--- src/rtl/fwd_hazard_ctrl.sv ---
// fwd_hazard_ctrl
// Forwarding and load-use hazard controller for the 16-bit register bank.
// The block tracks the destination registers of the last three issued instructions.
// From that history it drives the registered operand bypass selects mux_sel_A/mux_sel_B:
//    00 register file, 01 ans_ex, 10 ans_dm, 11 ans_wb.
// It stalls issue for exactly one cycle when an operand needs a load that is still in EX.
//
// Optional build macro:
//    FWD_R0_ZERO_EN - register 0 is hardwired zero. A slot that writes r0 never forwards
//                     and never causes a stall, but it still occupies its pipeline slot.

module fwd_hazard_ctrl #(
   parameter int AW = 5
) (
   input  logic          clk,
   input  logic          rst_n,
   input  logic          id_valid,
   input  logic [AW-1:0] id_ra,
   input  logic [AW-1:0] id_rb,
   input  logic          id_use_a,
   input  logic          id_use_b,
   input  logic [AW-1:0] id_rw,
   input  logic          id_we,
   input  logic          id_load,
   input  logic          flush,
   output logic          stall,
   output logic          issue,
   output logic [1:0]    mux_sel_A,
   output logic [1:0]    mux_sel_B
);

   // Slot tracker. Index 0 is S1 (youngest, now in EX), 1 is S2 (DM), 2 is S3 (WB).
   logic [2:0]    slot_v;
   logic [2:0]    slot_we;
   logic [2:0]    slot_load;
   logic [AW-1:0] slot_rw [3];

   // Slot-qualifies-as-producer flags, after the optional r0 rule
   logic [2:0]    slot_live;

   // Per-slot hits against the decode operands
   logic [2:0]    hit_a;
   logic [2:0]    hit_b;

   logic [1:0]    sel_a_next;
   logic [1:0]    sel_b_next;

   // Youngest hit wins: EX beats DM beats WB, so an older value is never chosen
   function automatic logic [1:0] pick_src(input logic [2:0] hits);
      logic [1:0] src;
      src = 2'b00;
      if (hits[0])
         src = 2'b01;
      else if (hits[1])
         src = 2'b10;
      else if (hits[2])
         src = 2'b11;
      return src;
   endfunction

`ifdef FWD_R0_ZERO_EN
   // With r0 hardwired to zero, a slot targeting r0 never produces a usable value
   always_comb begin
      slot_live = '0;
      for (int i = 0; i < 3; i++) begin
         slot_live[i] = |slot_rw[i];
      end
   end
`else
   // r0 is an ordinary register, so every slot is a candidate producer
   always_comb begin
      slot_live = 3'b111;
   end
`endif

   // Compare each tracked destination against the operands decode actually reads
   always_comb begin
      hit_a = '0;
      hit_b = '0;
      for (int i = 0; i < 3; i++) begin
         hit_a[i] = slot_v[i] & slot_we[i] & slot_live[i] & (slot_rw[i] == id_ra) & id_use_a;
         hit_b[i] = slot_v[i] & slot_we[i] & slot_live[i] & (slot_rw[i] == id_rb) & id_use_b;
      end
   end

   // A load in EX cannot feed decode yet; flush kills the instruction, so flush beats stall
   always_comb begin
      stall = id_valid & ~flush & slot_load[0] & (hit_a[0] | hit_b[0]);
      issue = id_valid & ~flush & ~stall;
   end

   // Next bypass selects, forced to register path whenever nothing issues
   always_comb begin
      sel_a_next = 2'b00;
      sel_b_next = 2'b00;
      if (issue) begin
         sel_a_next = pick_src(hit_a);
         sel_b_next = pick_src(hit_b);
      end
   end

   // Advance the slot history every edge and register the selects beside the bank reads
   always_ff @(posedge clk or negedge rst_n) begin
      if (!rst_n) begin
         slot_v     <= '0;
         slot_we    <= '0;
         slot_load  <= '0;
         slot_rw[0] <= '0;
         slot_rw[1] <= '0;
         slot_rw[2] <= '0;
         mux_sel_A  <= 2'b00;
         mux_sel_B  <= 2'b00;
      end else begin
         slot_v[2]    <= slot_v[1];
         slot_we[2]   <= slot_we[1];
         slot_load[2] <= slot_load[1];
         slot_rw[2]   <= slot_rw[1];
         slot_v[1]    <= slot_v[0];
         slot_we[1]   <= slot_we[0];
         slot_load[1] <= slot_load[0];
         slot_rw[1]   <= slot_rw[0];
         slot_v[0]    <= issue;
         slot_we[0]   <= issue & id_we;
         slot_load[0] <= issue & id_load;
         slot_rw[0]   <= issue ? id_rw : '0;
         mux_sel_A    <= sel_a_next;
         mux_sel_B    <= sel_b_next;
      end
   end

endmodule

--- config.mk ---
export PLATFORM = ihp-sg13g2
export DESIGN_NAME = fwd_hazard_ctrl
export DESIGN_NICKNAME = d
export VERILOG_FILES = /design/src/rtl/fwd_hazard_ctrl.sv
export SDC_FILE = /design/constraint.sdc
export NUM_CORES = 1
export LEC_CHECK = 0
export ABC_AREA = 1
export BUFFER_PORTS_ARGS = -buffer_cell sg13g2_buf_1
export CORE_MARGIN = 25
export CORE_UTILIZATION = 55
export CTS_CLUSTER_SIZE = 7
export DETAILED_ROUTE_END_ITERATION = 8
export GPL_TIMING_DRIVEN = 0
export HOLD_SLACK_MARGIN = 0.02
export PLACE_DENSITY = 0.81
export REMOVE_ABC_BUFFERS = 1
export SYNTH_ARGS = -nofsm -noshare
export SYNTH_HDL_FRONTEND = slang
export SYNTH_SLANG_ARGS = --single-unit
--- constraint.sdc ---
create_clock -name clk -period 1.4 [get_ports clk]
set_clock_uncertainty 0.1 [all_clocks]
set_input_delay 0.28 -clock clk [delete_from_list [all_inputs] [get_ports clk]]
set_output_delay 0.28 -clock clk [all_outputs]
set_load 0.01 [all_outputs]
Word-level counts from Yosys, hierarchy flattened

Cells that the tools add are included.

Output and inout port bits: 6
Bits in registers: 26
Bits of input ports: 23

Equality and inequality tests: 6
Multiplexer cells: 9
Bitwise operators: 24

Operators with widths:

| operator         | count |
|---|---|
| 5-bit == test    | 6 |
| 1-bit AND        | 21 |
| 2-bit 2-to-1 mux | 8 |
| 5-bit 2-to-1 mux | 1 |
| 1-bit inverter   | 2 |
| 1-bit OR         | 1 |

Logic depth before layout (Yosys ltp)

Gate-level depths: netlist of run 1.

Word-level depth: 8
Gate-level depth with buffers: 11
Mapped depth without buffers: 10

Worst setup path after synthesis of run 1

No wires, ideal clock.

Path type: in2out
Start: in id_rb[3]
End: out issue
Slack: 200 ps
Arrival time: 820 ps
Stages on the path: 8
Buffers on the path: 1
Path through: xor2_1 > nor3_1 > nand2_2 > nand2_2 > nand2_2 > nand2_2 > buf_8 > inv_2

Longest elaborated chain between the ends: 7

Ends and longest elaborated chain:

| what                    | line | text |
|---|---|---|
| start: declaration      | 19   | `input logic [AW-1:0] id_rb,` |
| 5-bit == test           | 82   | `hit_b[i] = slot_v[i] & slot_we[i] & slot_live[i] & (slot_rw[i] == id_rb) & id_use_b;` |
| 1-bit AND (2 in series) | 82   |  |
| 1-bit OR                | 88   | `stall = id_valid & ~flush & slot_load[0] & (hit_a[0] \| hit_b[0]);` |
| 1-bit AND               | 88   |  |
| 1-bit inverter          | 89   | `issue = id_valid & ~flush & ~stall;` |
| 1-bit AND               | 89   |  |
| end: declaration        | 27   | `output logic issue,` |

No other way between the ends.

Worst setup path in the final report of run 1

Start: reg slot_we[0]
End: out issue

Longest elaborated chain between the ends: 7
Elaborated cells on any way between the ends: 9
Classes of those cells: 9 x bitwise

Ends and longest elaborated chain:

| what                                       | line   | text |
|---|---|---|
| start: declaration                         | 34     | `logic [2:0] slot_we;` |
| start signal: assignment                   | 123    | `slot_we[0] <= issue & id_we;` |
| 1-bit AND *                                | 81, 82 |  |
| 1-bit AND (on tied branches) (2 in series) | 81, 82 |  |
| 1-bit OR *                                 | 88     |  |
| 1-bit AND *                                | 88     |  |
| 1-bit inverter *                           | 89     |  |
| 1-bit AND *                                | 89     |  |

Mark *: on every way between the ends. The rest lies on a longest branch, timed or not.

==> results.md, run 1 <==
* Final setup viols at 2
* Initial Util at 58.45%
* Simple-Gate Fraction of Synth Area at 25.88%
* Clock Tree Root: buf_2
* Die ar. at between 10000 and 15000 µm²
* Share of post-route cells with drive strength above 1 at approximately 22%
* Cell Rows at 17
* Hold_sp: id_load
* Reg2Reg Capture Point: mux_sel_A[0]
* Net Sw Frac at 16.24%
* FMAX at approximately 0.67 GHz
* Status: finished, violations left
* Drt drc at 0
* CP delay by family, top: simple AND/OR/NAND/NOR gates
* LEAKAGE at around 100 nW
* 1st-pass router iterations at 4
* Post-DP HPWL at roughly 3600 µm
* Final #Nets at 230
* Final Hold Fails at 0
* Die height at roughly 120 µm
* Sink Count at 26
* Most frequent cells in the layout: 40 x buf_1, 21 x dfrbpq_1, 20 x nand2_1
* H-tree levels at 2
* Critical Path AT at roughly 1.1 ns
* ANT cells at 0
* CTS hold repair buffers at 0
* Clock Pin Slew Worst Setup and Hold Paths at approximately 0.07 ns
* Post-route cell area at 3005 µm²
* Tap cell count at 0
* PD cells at 461.4 nW/µm²
* Syn. warnings at 1
* Core area at about 4300 µm²
* Worst min path class: in2reg
* Setup ws final at -0.08411 ns
* Syn_area_per_cell at around 17 µm²
* DP Worst Slack at -0.2475 ns
* Pint at ~1.2 mW
* Wire length per cell at roughly 23 µm
* Vias in the first global route at 1152
* Via count at around 1100
* Clock Tree Buf Depth at 2
* Clock network fraction of design power at 15.9%
* Worst vdd ir at 2.987 mV
* Initial antenna violation count at 0
* Worst EP required at 1.02 ns
* Pin count of the biggest net entering global routing at 9
* Crit path max fanout at 2
* Hold Path Depth at 2
* Xor/xnor cell area share of the yosys netlist at between 10% and 20%
* Switch Pwr at 0.2251 mW
* CP endpoint kind: primary output
* GR Util All Layers at around 5.1%
* Kind of critical path: reg2out
* Largest family of logic cells by synthesized area: simple AND/OR/NAND/NOR gates
* Violated checks: setup timing
* CP Cell Sequence: nand2_2, nor2_2, nand2_2, nor2_2, nand2_2, buf_1, nand2_2, nand2_2, nand2_2, buf_8, inv_4, buf_8
* CP max stage cell: dfrbpq_1
* WL final at roughly 4700 µm
* Kind of start point of the critical path: flip-flop
* WP buf/inv at 4
* Chip width at approximately 120 µm
* Tcrit/Tclk final at 106.0%
* Maxcap violations at 0
* Total clock buffers created by CTS at 5
* Slew margin rel. at between 90% and 100%
* Critical Path Most Common Cell: nand2_2
* Layout area overhead at 19.05%
* RSZ-0062 raised after global routing: yes
* Fin. max-slew vios at 0
* Post-synth cell types at 20
* Fin util at a little over two thirds
* First-pass GRT wire length at between 7000 and 8000 µm
* Post-synthesis compound-gate area fraction at ~4.3%
* Grt total ovfl at 0
* Worst path max stage delay at ~0.20 ns
* Pins over their fanout limit at 0
* Antenna viol nets, final at 0
* Clock latency on the worst-skew pair at about 0.2 ns
* Area of the mapped netlist at 2524 µm²
* Tmin final at roughly 1.5 ns
* Hold Path End: slot_load[0]
* Placed inst area at between 2000 and 3000 µm²
* Mapped Cells at approximately 150
* Initial DRC count at around 90
* Worst R2R Start: slot_rw[10]
* Reg2Reg Depth at 13
* Sequential power share at around 75%
* Gate power share at just over 9%
* Synth Register Bits at 26
* Flop2flop setup slack at about 0.09 ns
* Routability congestion estimate at about 0.51
* Final non-filler cell total at 207
* Most common cell after layout, fill and taps aside: buf_1
* Multiplexer area fraction after synthesis at 0%
* Worst Max-Slew Pin Slew at around 0.22 ns
* Final Hold Slack at roughly 0.12 ns
* Placed Cells at 184
* # port buffers at 28
* Sequential fraction of the synthesis area at roughly half
* I/O pin total at 29
* Vias per cell at 5.440
* CTS tree: done
==> flip-flops by register name, indices dropped and copies added (netlist names) <==
name	cells
slot_v	3
mux_sel_A	2
slot_rw	15
slot_we	3
slot_load	1
mux_sel_B	2
==> logic make-up after synthesis <==
| group | count (synthesis) |
|---|---|
| AND/OR/NAND/NOR | 73 |
| AO/OA/AOI/OAI | 12 |
| flip-flops | 26 |
| XOR/XNOR | 27 |
| buffers and inverters | 13 |
==> how the worst max path moves through the flow <==
stage / end / slack (ns) / start / cells past startpoint
after global routing: issue / -0.17 / slot_rw[13] / 10
after detailed placement: issue / -0.25 / id_ra[2] / 10
after global placement: issue / -0.14 / id_ra[2] / 9
after floorplan: issue / 0.19 / id_rb[3] / 7
after CTS: issue / -0.02 / slot_rw[10] / 10
final: issue / -0.08 / slot_we[0] / 12
==> synthesized netlist by cell type <==
master,number,area (µm²)
inv_2,1,7.258
buf_8,1,23.59
nand2b_1,1,9.072
nand3_1,7,63.50
a21oi_1,5,45.36
inv_1,10,54.43
nor2_2,5,54.43
nor2_1,9,65.32
nor2b_2,7,88.91
dfrbpq_1,26,1274
nand2_1,23,166.9
o21ai_1,7,63.50
nor3_1,4,36.29
nor2b_1,9,81.65
inv_4,1,10.89
xnor2_1,17,246.8
and2_1,1,9.072
nand3b_1,1,12.70
nand2_2,6,65.32
xor2_1,10,145.2
==> metal layers <==
layer,routed length (µm),vias to the layer above,global-route usage [%]
Metal2,2592,492,13.93
Metal3,1970,29,7.170
Metal4,145,0,0
Metal5,0,-,0
Metal1,-,605,-
==> per-stage QoR <==
step           power (mW)  TNS (ns)
2_1_floorplan       1.119         0
3_3_place_gp        1.162   -0.1424
3_5_place_dp        1.170   -0.2730
4_1_cts             1.390  -0.03070
5_1_grt             1.433   -0.2795
6_report            1.386   -0.1106
==> layout make-up <==
cell class,count,area (µm²)
fill,193,1314
inverter,12,76.20
sequential,26,1283
multi-input combinational,112,1179
timing repair buffer,50,410.1
clock inverter,2,10.89
clock buffer,5,45.36
==> timing repair <==
| action | CTS | global route |
|---|---|---|
| gates cloned | 0 | 0 |
| pin swaps | 5 | 9 |
| setup buffers | 25 | 4 |
| endpoints found under the setup margin | 2 | 8 |
| resized for setup | 19 | 7 |
==> worst reg2reg max path, delay by kind of cell (launching register included) <==
kind	cells	stage delay (ns)
DFF	1	0.23
and+or+nand+nor	7	0.44
buffers and inverters	6	0.43
==> power by group through the flow <==
stage | Combinational, mW | Clock, mW | Sequential, mW
floorplan | 0.0665 | 0 | 1.05
global placement | 0.106 | 0 | 1.06
detailed placement | 0.114 | 0 | 1.06
CTS | 0.127 | 0.225 | 1.04
global route | 0.140 | 0.255 | 1.04
finish | 0.127 | 0.221 | 1.04
Power figures use the tool's default switching activity.
==> run 2, diff against run 1 <==
- CORE_MARGIN: 25 -> unset
- PLACE_DENSITY: 0.81 -> 0.8
- clock period: 1.4 -> 1.7 ns (I/O delays scaled with it)
==> run 2 against run 1 <==
The run now ends clean; final cell count shrank 7.7%; sequential cell count is the same; critical endpoint unchanged; largest cell class unchanged; combinational power shrank 23%; sequential share of layout area grew 2.5 points.
==> results.md, run 2 (synthesized netlist as in run 1, its figures left out) <==
* Chip width at between 100 and 150 µm
* Vias in the first global route at approximately 1100
* Post-route cell area at between 2000 and 3000 µm²
* Worst path max stage delay at 0.12 ns
* LEAKAGE at around 110 nW
* Kind of start point of the critical path: input port
* Core area at 4318 µm²
* Reg with most FFs: slot_rw
* Worst EP required at 1.26 ns
* Layout area overhead at 11.93%
* Clock Tree Root: buf_2
* ANT cells at 0
* Metal2 Use GR at 17.22%
* Final non-filler cell total at between 150 and 200
* Die height at between 100 and 150 µm
* Design Power at roughly 1.1 mW
* Routability congestion estimate at between 0.4 and 0.5
* CP Cell Sequence: buf_1, xnor2_1, nand2_1, nor2_2, nand2_2, nand2_2, nand2_2, nand2_2, buf_4, inv_2, buf_1
* Via count at about 1000
* Final #Nets at 214
* Worst Max-Slew Pin Slew at roughly 0.23 ns
* Total clock buffers created by CTS at 5
* Most frequent cells in the layout: 30 x buf_1, 25 x dfrbpq_1, 23 x nand2_1
* Kind of critical path: in2out
* Crit path max fanout at 8
* Final Hold Fails at 0
* First-pass GRT wire length at 6926 µm
* Die ar. at 10560 µm²
* Tap cell count at 0
* Placed Cells at between 150 and 200
* Slew margin rel. at 90.86%
* Vias per cell at 5.340
* Final setup viols at 0
* H-tree levels at 2
* Drt drc at 0
* Critical Path Most Common Cell: nand2_2
* Clock latency on the worst-skew pair at between 0.2 and 0.25 ns
* Largest regs: slot_rw: 15 flops, slot_v: 3 flops, slot_we: 3 flops
* WL final at between 4000 and 5000 µm
* Sink Count at 26
* Initial Util at 58.45%
* FMAX at between 0.6 and 0.7 GHz
* CP max stage cell: buf_1
* GR peak layer: Metal2
* Clock Tree Buf Depth at 2
* Placed inst area at between 2000 and 3000 µm²
* Initial DRC count at 64
* Share of post-route cells with drive strength above 1 at between 15 and 20%
* Tmin final at 1.610 ns
* Fin Setup TNS at 0 ns
* Cell Rows at 17
* I/O pin total at 29
* Maxcap violations at 0
* Tcrit/Tclk final at 94.70%
* Max reg flops at 15
* 1st-pass router iterations at 4
* Fillers at between 200 and 250
* CP endpoint kind: primary output
* Worst vdd ir at 6.898 mV
* Wire length per cell at approximately 22 µm
* Metal3 usage at 8.629%
* Pins over their fanout limit at 0
* PD cells at 402.8 nW/µm²
* Setup Fix Bufs, Post-CTS at 0
* Antenna viol nets, final at 0
* Post-DP HPWL at 3489 µm
* Pin count of the biggest net entering global routing at 9
* Status: completed
* Clock Pin Slew Worst Setup and Hold Paths at approximately 0.080 ns
* Metal4 track utilization from global routing at 0%
* CTS hold repair buffers at 0
* GR Util All Layers at ~6%
* Grt total ovfl at 0
* Critical Path AT at approximately 1.2 ns
* Most common cell after layout, fill and taps aside: buf_1
* CTS tree: done
* Resize count post-CTS at 1
* Worst min path class: reg2reg
* Initial antenna violation count at 0
* # port buffers at 28
* Fin. max-slew vios at 0
==> run 2: cell types whose count changed in the layout (fill, tap and decap cells not counted), moves of 2 or more <==
cell      delta
nor2_2       -2
buf_8        -2
buf_2        -5
nand2_1      +3
nand2_2      -3
dfrbpq_2     -4
dfrbpq_1     +4
nor2_1       +2
buf_1       -10
==> run 2: path summary, 6_finish.rpt <==
kind / end / startpoint / cells after the start / slack (ns)
min in group asynchronous: slot_rw[12] / rst_n / 2 / 0.39
hold reg to reg: slot_v[1] / slot_v[0] / 0 / 0.12
setup / recovery: issue / id_ra[1] / 11 / 0.09
max in group asynchronous: mux_sel_A[1] / rst_n / 3 / 0.82
setup reg to reg: mux_sel_A[0] / slot_rw[13] / 8 / 0.62
hold / removal: slot_v[1] / slot_v[0] / 0 / 0.12
==> run 2: per-layer routing <==
metal | share of wire (%) | wire [µm]
Metal5 | 0 | 0
Metal2 | 56 | 2378
Metal3 | 43 | 1844
Metal4 | 0.66 | 28
==> run 2: final cells by class <==
type,count,area (µm²),share of cell area (%)
Sequential cell,26,1276,45.15
Inverter,12,72.58,2.569
Clock buffer,5,45.36,1.606
Multi-Input combinational cell,112,1161,41.10
Clock inverter,2,10.89,0.3854
Timing Repair Buffer,34,259.5,9.184
==> run 2: worst max-delay path, delay by kind of cell <==
| family | cells | cell delay, ns |
|---|---|---|
| buf+inv | 4 | 0.36 |
| xor+xnor | 1 | 0.12 |
| simple gates | 6 | 0.34 |
==> run 2: report_power, final <==
group | total [mW] | internal, mW | switching (mW)
clock | 0.187 | 0.0628 | 0.124
sequential | 0.853 | 0.841 | 0.0123
combinational | 0.0979 | 0.0464 | 0.0514
total | 1.14 | 0.950 | 0.188
==> run 2: per-stage QoR <==
step | setup slack [ns] | hold slack [ns] | util [%]
2_1_floorplan | 0.3717 | 0.1019 | -
3_3_place_gp | 0.05390 | 0.1043 | 62.61
3_5_place_dp | -0.07882 | 0.1065 | 63.61
4_1_cts | 0.003336 | 0.1264 | 64.96
5_1_grt | -0.001656 | 0.1327 | 65.42
6_report | 0.09006 | 0.1215 | 65.42
==> run 3, diff against run 2 <==
- ABC_AREA: 1 -> unset
- CORE_UTILIZATION: 55 -> 53
- PLACE_DENSITY: 0.8 -> 0.79
- REMOVE_ABC_BUFFERS: 1 -> unset
==> run 3 against run 2 <==
Combinational power is 21% lower; setup slack improved by 0.0049 ns; die area down 7.5%; wire length down 14%; synthesized area shrank 15%; critical path depth down 5; global-route usage decreased by 0.17 points; final cell count down 26%; largest cell class unchanged; register-to-register slack got worse by 0.15 ns.
==> results.md, run 3 <==
* Most common cell in the netlist: dfrbpq_1
* Largest regs: slot_rw: 15 flops, slot_v: 3 flops, slot_we: 3 flops
* Crit path max fanout at 3
* Total clock buffers created by CTS at 5
* Die height at around 100 µm
* Routability congestion estimate at between 0.5 and 0.6
* ANT cells at 0
* Worst vdd ir at approximately 2.5 mV
* Top cell type's share of synthesized area at between 50% and 60%
* Initial DRC count at 54
* Fin util at ~64%
* Setup Fix Bufs, Post-CTS at 0
* Share of post-route cells with drive strength above 1 at approximately 5.7%
* Area leader, netlist: dfrbpq_1
* Sink Count at 26
* Sequential fraction of the synthesis area at approximately three fifths
* Chip width at 98.80 µm
* Tcrit/Tclk final at between 90 and 100%
* Maxcap violations at 0
* Worst path max stage delay at roughly 0.20 ns
* LEAKAGE at between 90 and 100 nW
* Pint at between 0.9 and 1 mW
* Pins over their fanout limit at 0
* PD cells at approximately 450 nW/µm²
* CP max stage cell: nand4_1
* Status: completed
* Clock Pin Slew Worst Setup and Hold Paths at about 0.07 ns
* Die ar. at 9761 µm²
* Syn. warnings at 1
* Most frequent cells in the layout: 35 x buf_1, 26 x dfrbpq_1, 24 x xor2_1
* Flop2flop setup slack at between 0.4 and 0.5 ns
* Syn_area_per_cell at 21.79 µm²
* Tap cell count at 0
* Worst min path class: reg2reg
* Design Power at approximately 1.1 mW
* CP delay by family, top: simple AND/OR/NAND/NOR gates
* H-tree levels at 2
* Hold_sp: slot_we[0]
* Top post-synthesis cells by area: dfrbpq_1 59%, xor2_1 16%, and2_1 5.0%, xnor2_1 4.0%, nand4_1 2.5%
* CP endpoint kind: primary output
* WP buf/inv at 2
* Clock network fraction of design power at about 17%
* Drt drc at 0
* Switch Pwr at around 0.17 mW
* Mapped Cells at 99
* Clock latency on the worst-skew pair at roughly 0.21 ns
* Max reg flops at 15
* DP Worst Slack at 0.04231 ns
* Fillers at 203
* Reg2Reg Depth at 7
* Most common cell after layout, fill and taps aside: buf_1
* Hold Path Depth at 0
* Final Hold Fails at 0
* Post-DP HPWL at between 2000 and 3000 µm
* RSZ-0062 raised after global routing: no
* Vias in the first global route at between 900 and 1000
* I/O pin total at 29
* Resize count post-CTS at 0
* CTS tree: done
* 1st-pass router iterations at 4
* Post-synth top cells: 26 x dfrbpq_1, 24 x xor2_1, 12 x and2_1
* Reg with most FFs: slot_rw
* Final setup viols at 0
* Reg2Reg Capture Point: slot_rw[13]
* Worst EP required at between 1 and 1.5 ns
* Critical Path AT at ~1.2 ns
* Tmin final at 1.605 ns
* Area of the mapped netlist at 2157 µm²
* Vias per cell at 5.688
* Worst R2R Start: slot_rw[10]
* Initial antenna violation count at 0
* Critical Path Most Common Cell: buf_1
* Ys flop type: dfrbpq_1
* Worst Max-Slew Pin Slew at about 0.23 ns
* Gate power share at 7.0%
* GR Util All Layers at under 10%
* Post-route cell area at ~2500 µm²
* Kind of critical path: in2out
* Slew margin rel. at 90.91%
* Wire length per cell at roughly 26 µm
* CTS hold repair buffers at 0
* First-pass GRT wire length at 5947 µm
* Layout area overhead at 14.38%
* Final #Nets at about 160
* Kind of start point of the critical path: input port
* Antenna viol nets, final at 0
* Post-synth cell types at 19
* Sequential power share at between 70% and 80%
* Initial Util at 56.30%
* Pin count of the biggest net entering global routing at 9
* Grt total ovfl at 0
* Syn nets at around 120
* FMAX at between 0.6 and 0.7 GHz
* Via count at 802
* CP Cell Sequence: buf_1, xor2_1, nor4_2, nand4_1, a21oi_1, buf_1
* Fin Setup TNS at 0 ns
* WL final at around 3600 µm
* Net Sw Frac at between 10% and 20%
* # port buffers at 28
* Clock Tree Buf Depth at 2
* Synth Register Bits at 26
* Clock Tree Root: buf_2
* Fin. max-slew vios at 0
* Setup ws final at around 0.095 ns
* Core area at ~3800 µm²
* Cell Rows at 16
* Placed inst area at 2404 µm²
* Hold Path End: slot_we[1]
## run 3: cell count changes after synthesis, moves of 8 or more
cell	previous run	this run
and2_1	1	12
inv_1	10	2
nor2_1	9	0
xor2_1	10	24
xnor2_1	17	6
nor2b_1	9	1
nand2_1	23	3
## run 3: final cells by class
type / instances / area [µm²] / share of cell area, %
Buffer: 1 / 9.072 / 0.3676
Sequential cell: 26 / 1274 / 51.62
Clock inverter: 2 / 10.89 / 0.4412
Inverter: 2 / 10.89 / 0.4412
Timing Repair Buffer: 35 / 254.0 / 10.29
Clock buffer: 5 / 45.36 / 1.838
Multi-Input combinational cell: 70 / 863.7 / 35.00
## run 3: stage by stage
step	hold slack, ns	instances
after floorplan	0.09190	99
after global placement	0.09379	127
after detailed placement	0.09678	133
after CTS	0.1194	140
after global routing	0.1264	141
final	0.1192	141
## run 3: power by group through the flow
stage | Sequential (mW) | Clock, mW | Combinational [mW]
2_1_floorplan | 0.865 | 0 | 0.0396
3_3_place_gp | 0.866 | 0 | 0.0720
3_5_place_dp | 0.867 | 0 | 0.0773
4_1_cts | 0.850 | 0.191 | 0.0776
5_1_grt | 0.850 | 0.213 | 0.0858
6_report | 0.851 | 0.183 | 0.0773
## run 3: worst max path at each step
stage	from	to	slack [ns]	depth (start not counted)
after floorplan	id_ra[4]	stall	0.35	4
after global placement	id_ra[4]	stall	0.06	6
after detailed placement	id_ra[4]	stall	0.04	6
after CTS	id_ra[4]	stall	0.04	6
after global routing	id_ra[4]	stall	0.001	6
final	id_ra[4]	stall	0.09	6
## run 3: logic make-up (layout without fill, tap and decap cells)
kind of cell	Yosys count	after routing	synth area share, %
flops	26	26	59.04
compound gates	6	6	3.280
buf+inv	3	45	0.9251
xor+xnor	30	30	20.19
simple gates	34	34	16.57
## run 3: per-layer routing
| layer | track usage [%] | wire [µm] | share of wire (%) |
|---|---|---|---|
| Metal5 | 0 | 0 | 0 |
| Metal4 | 0 | 112 | 3.1 |
| Metal3 | 8.432 | 1428 | 39 |
| Metal2 | 16.58 | 2097 | 58 |
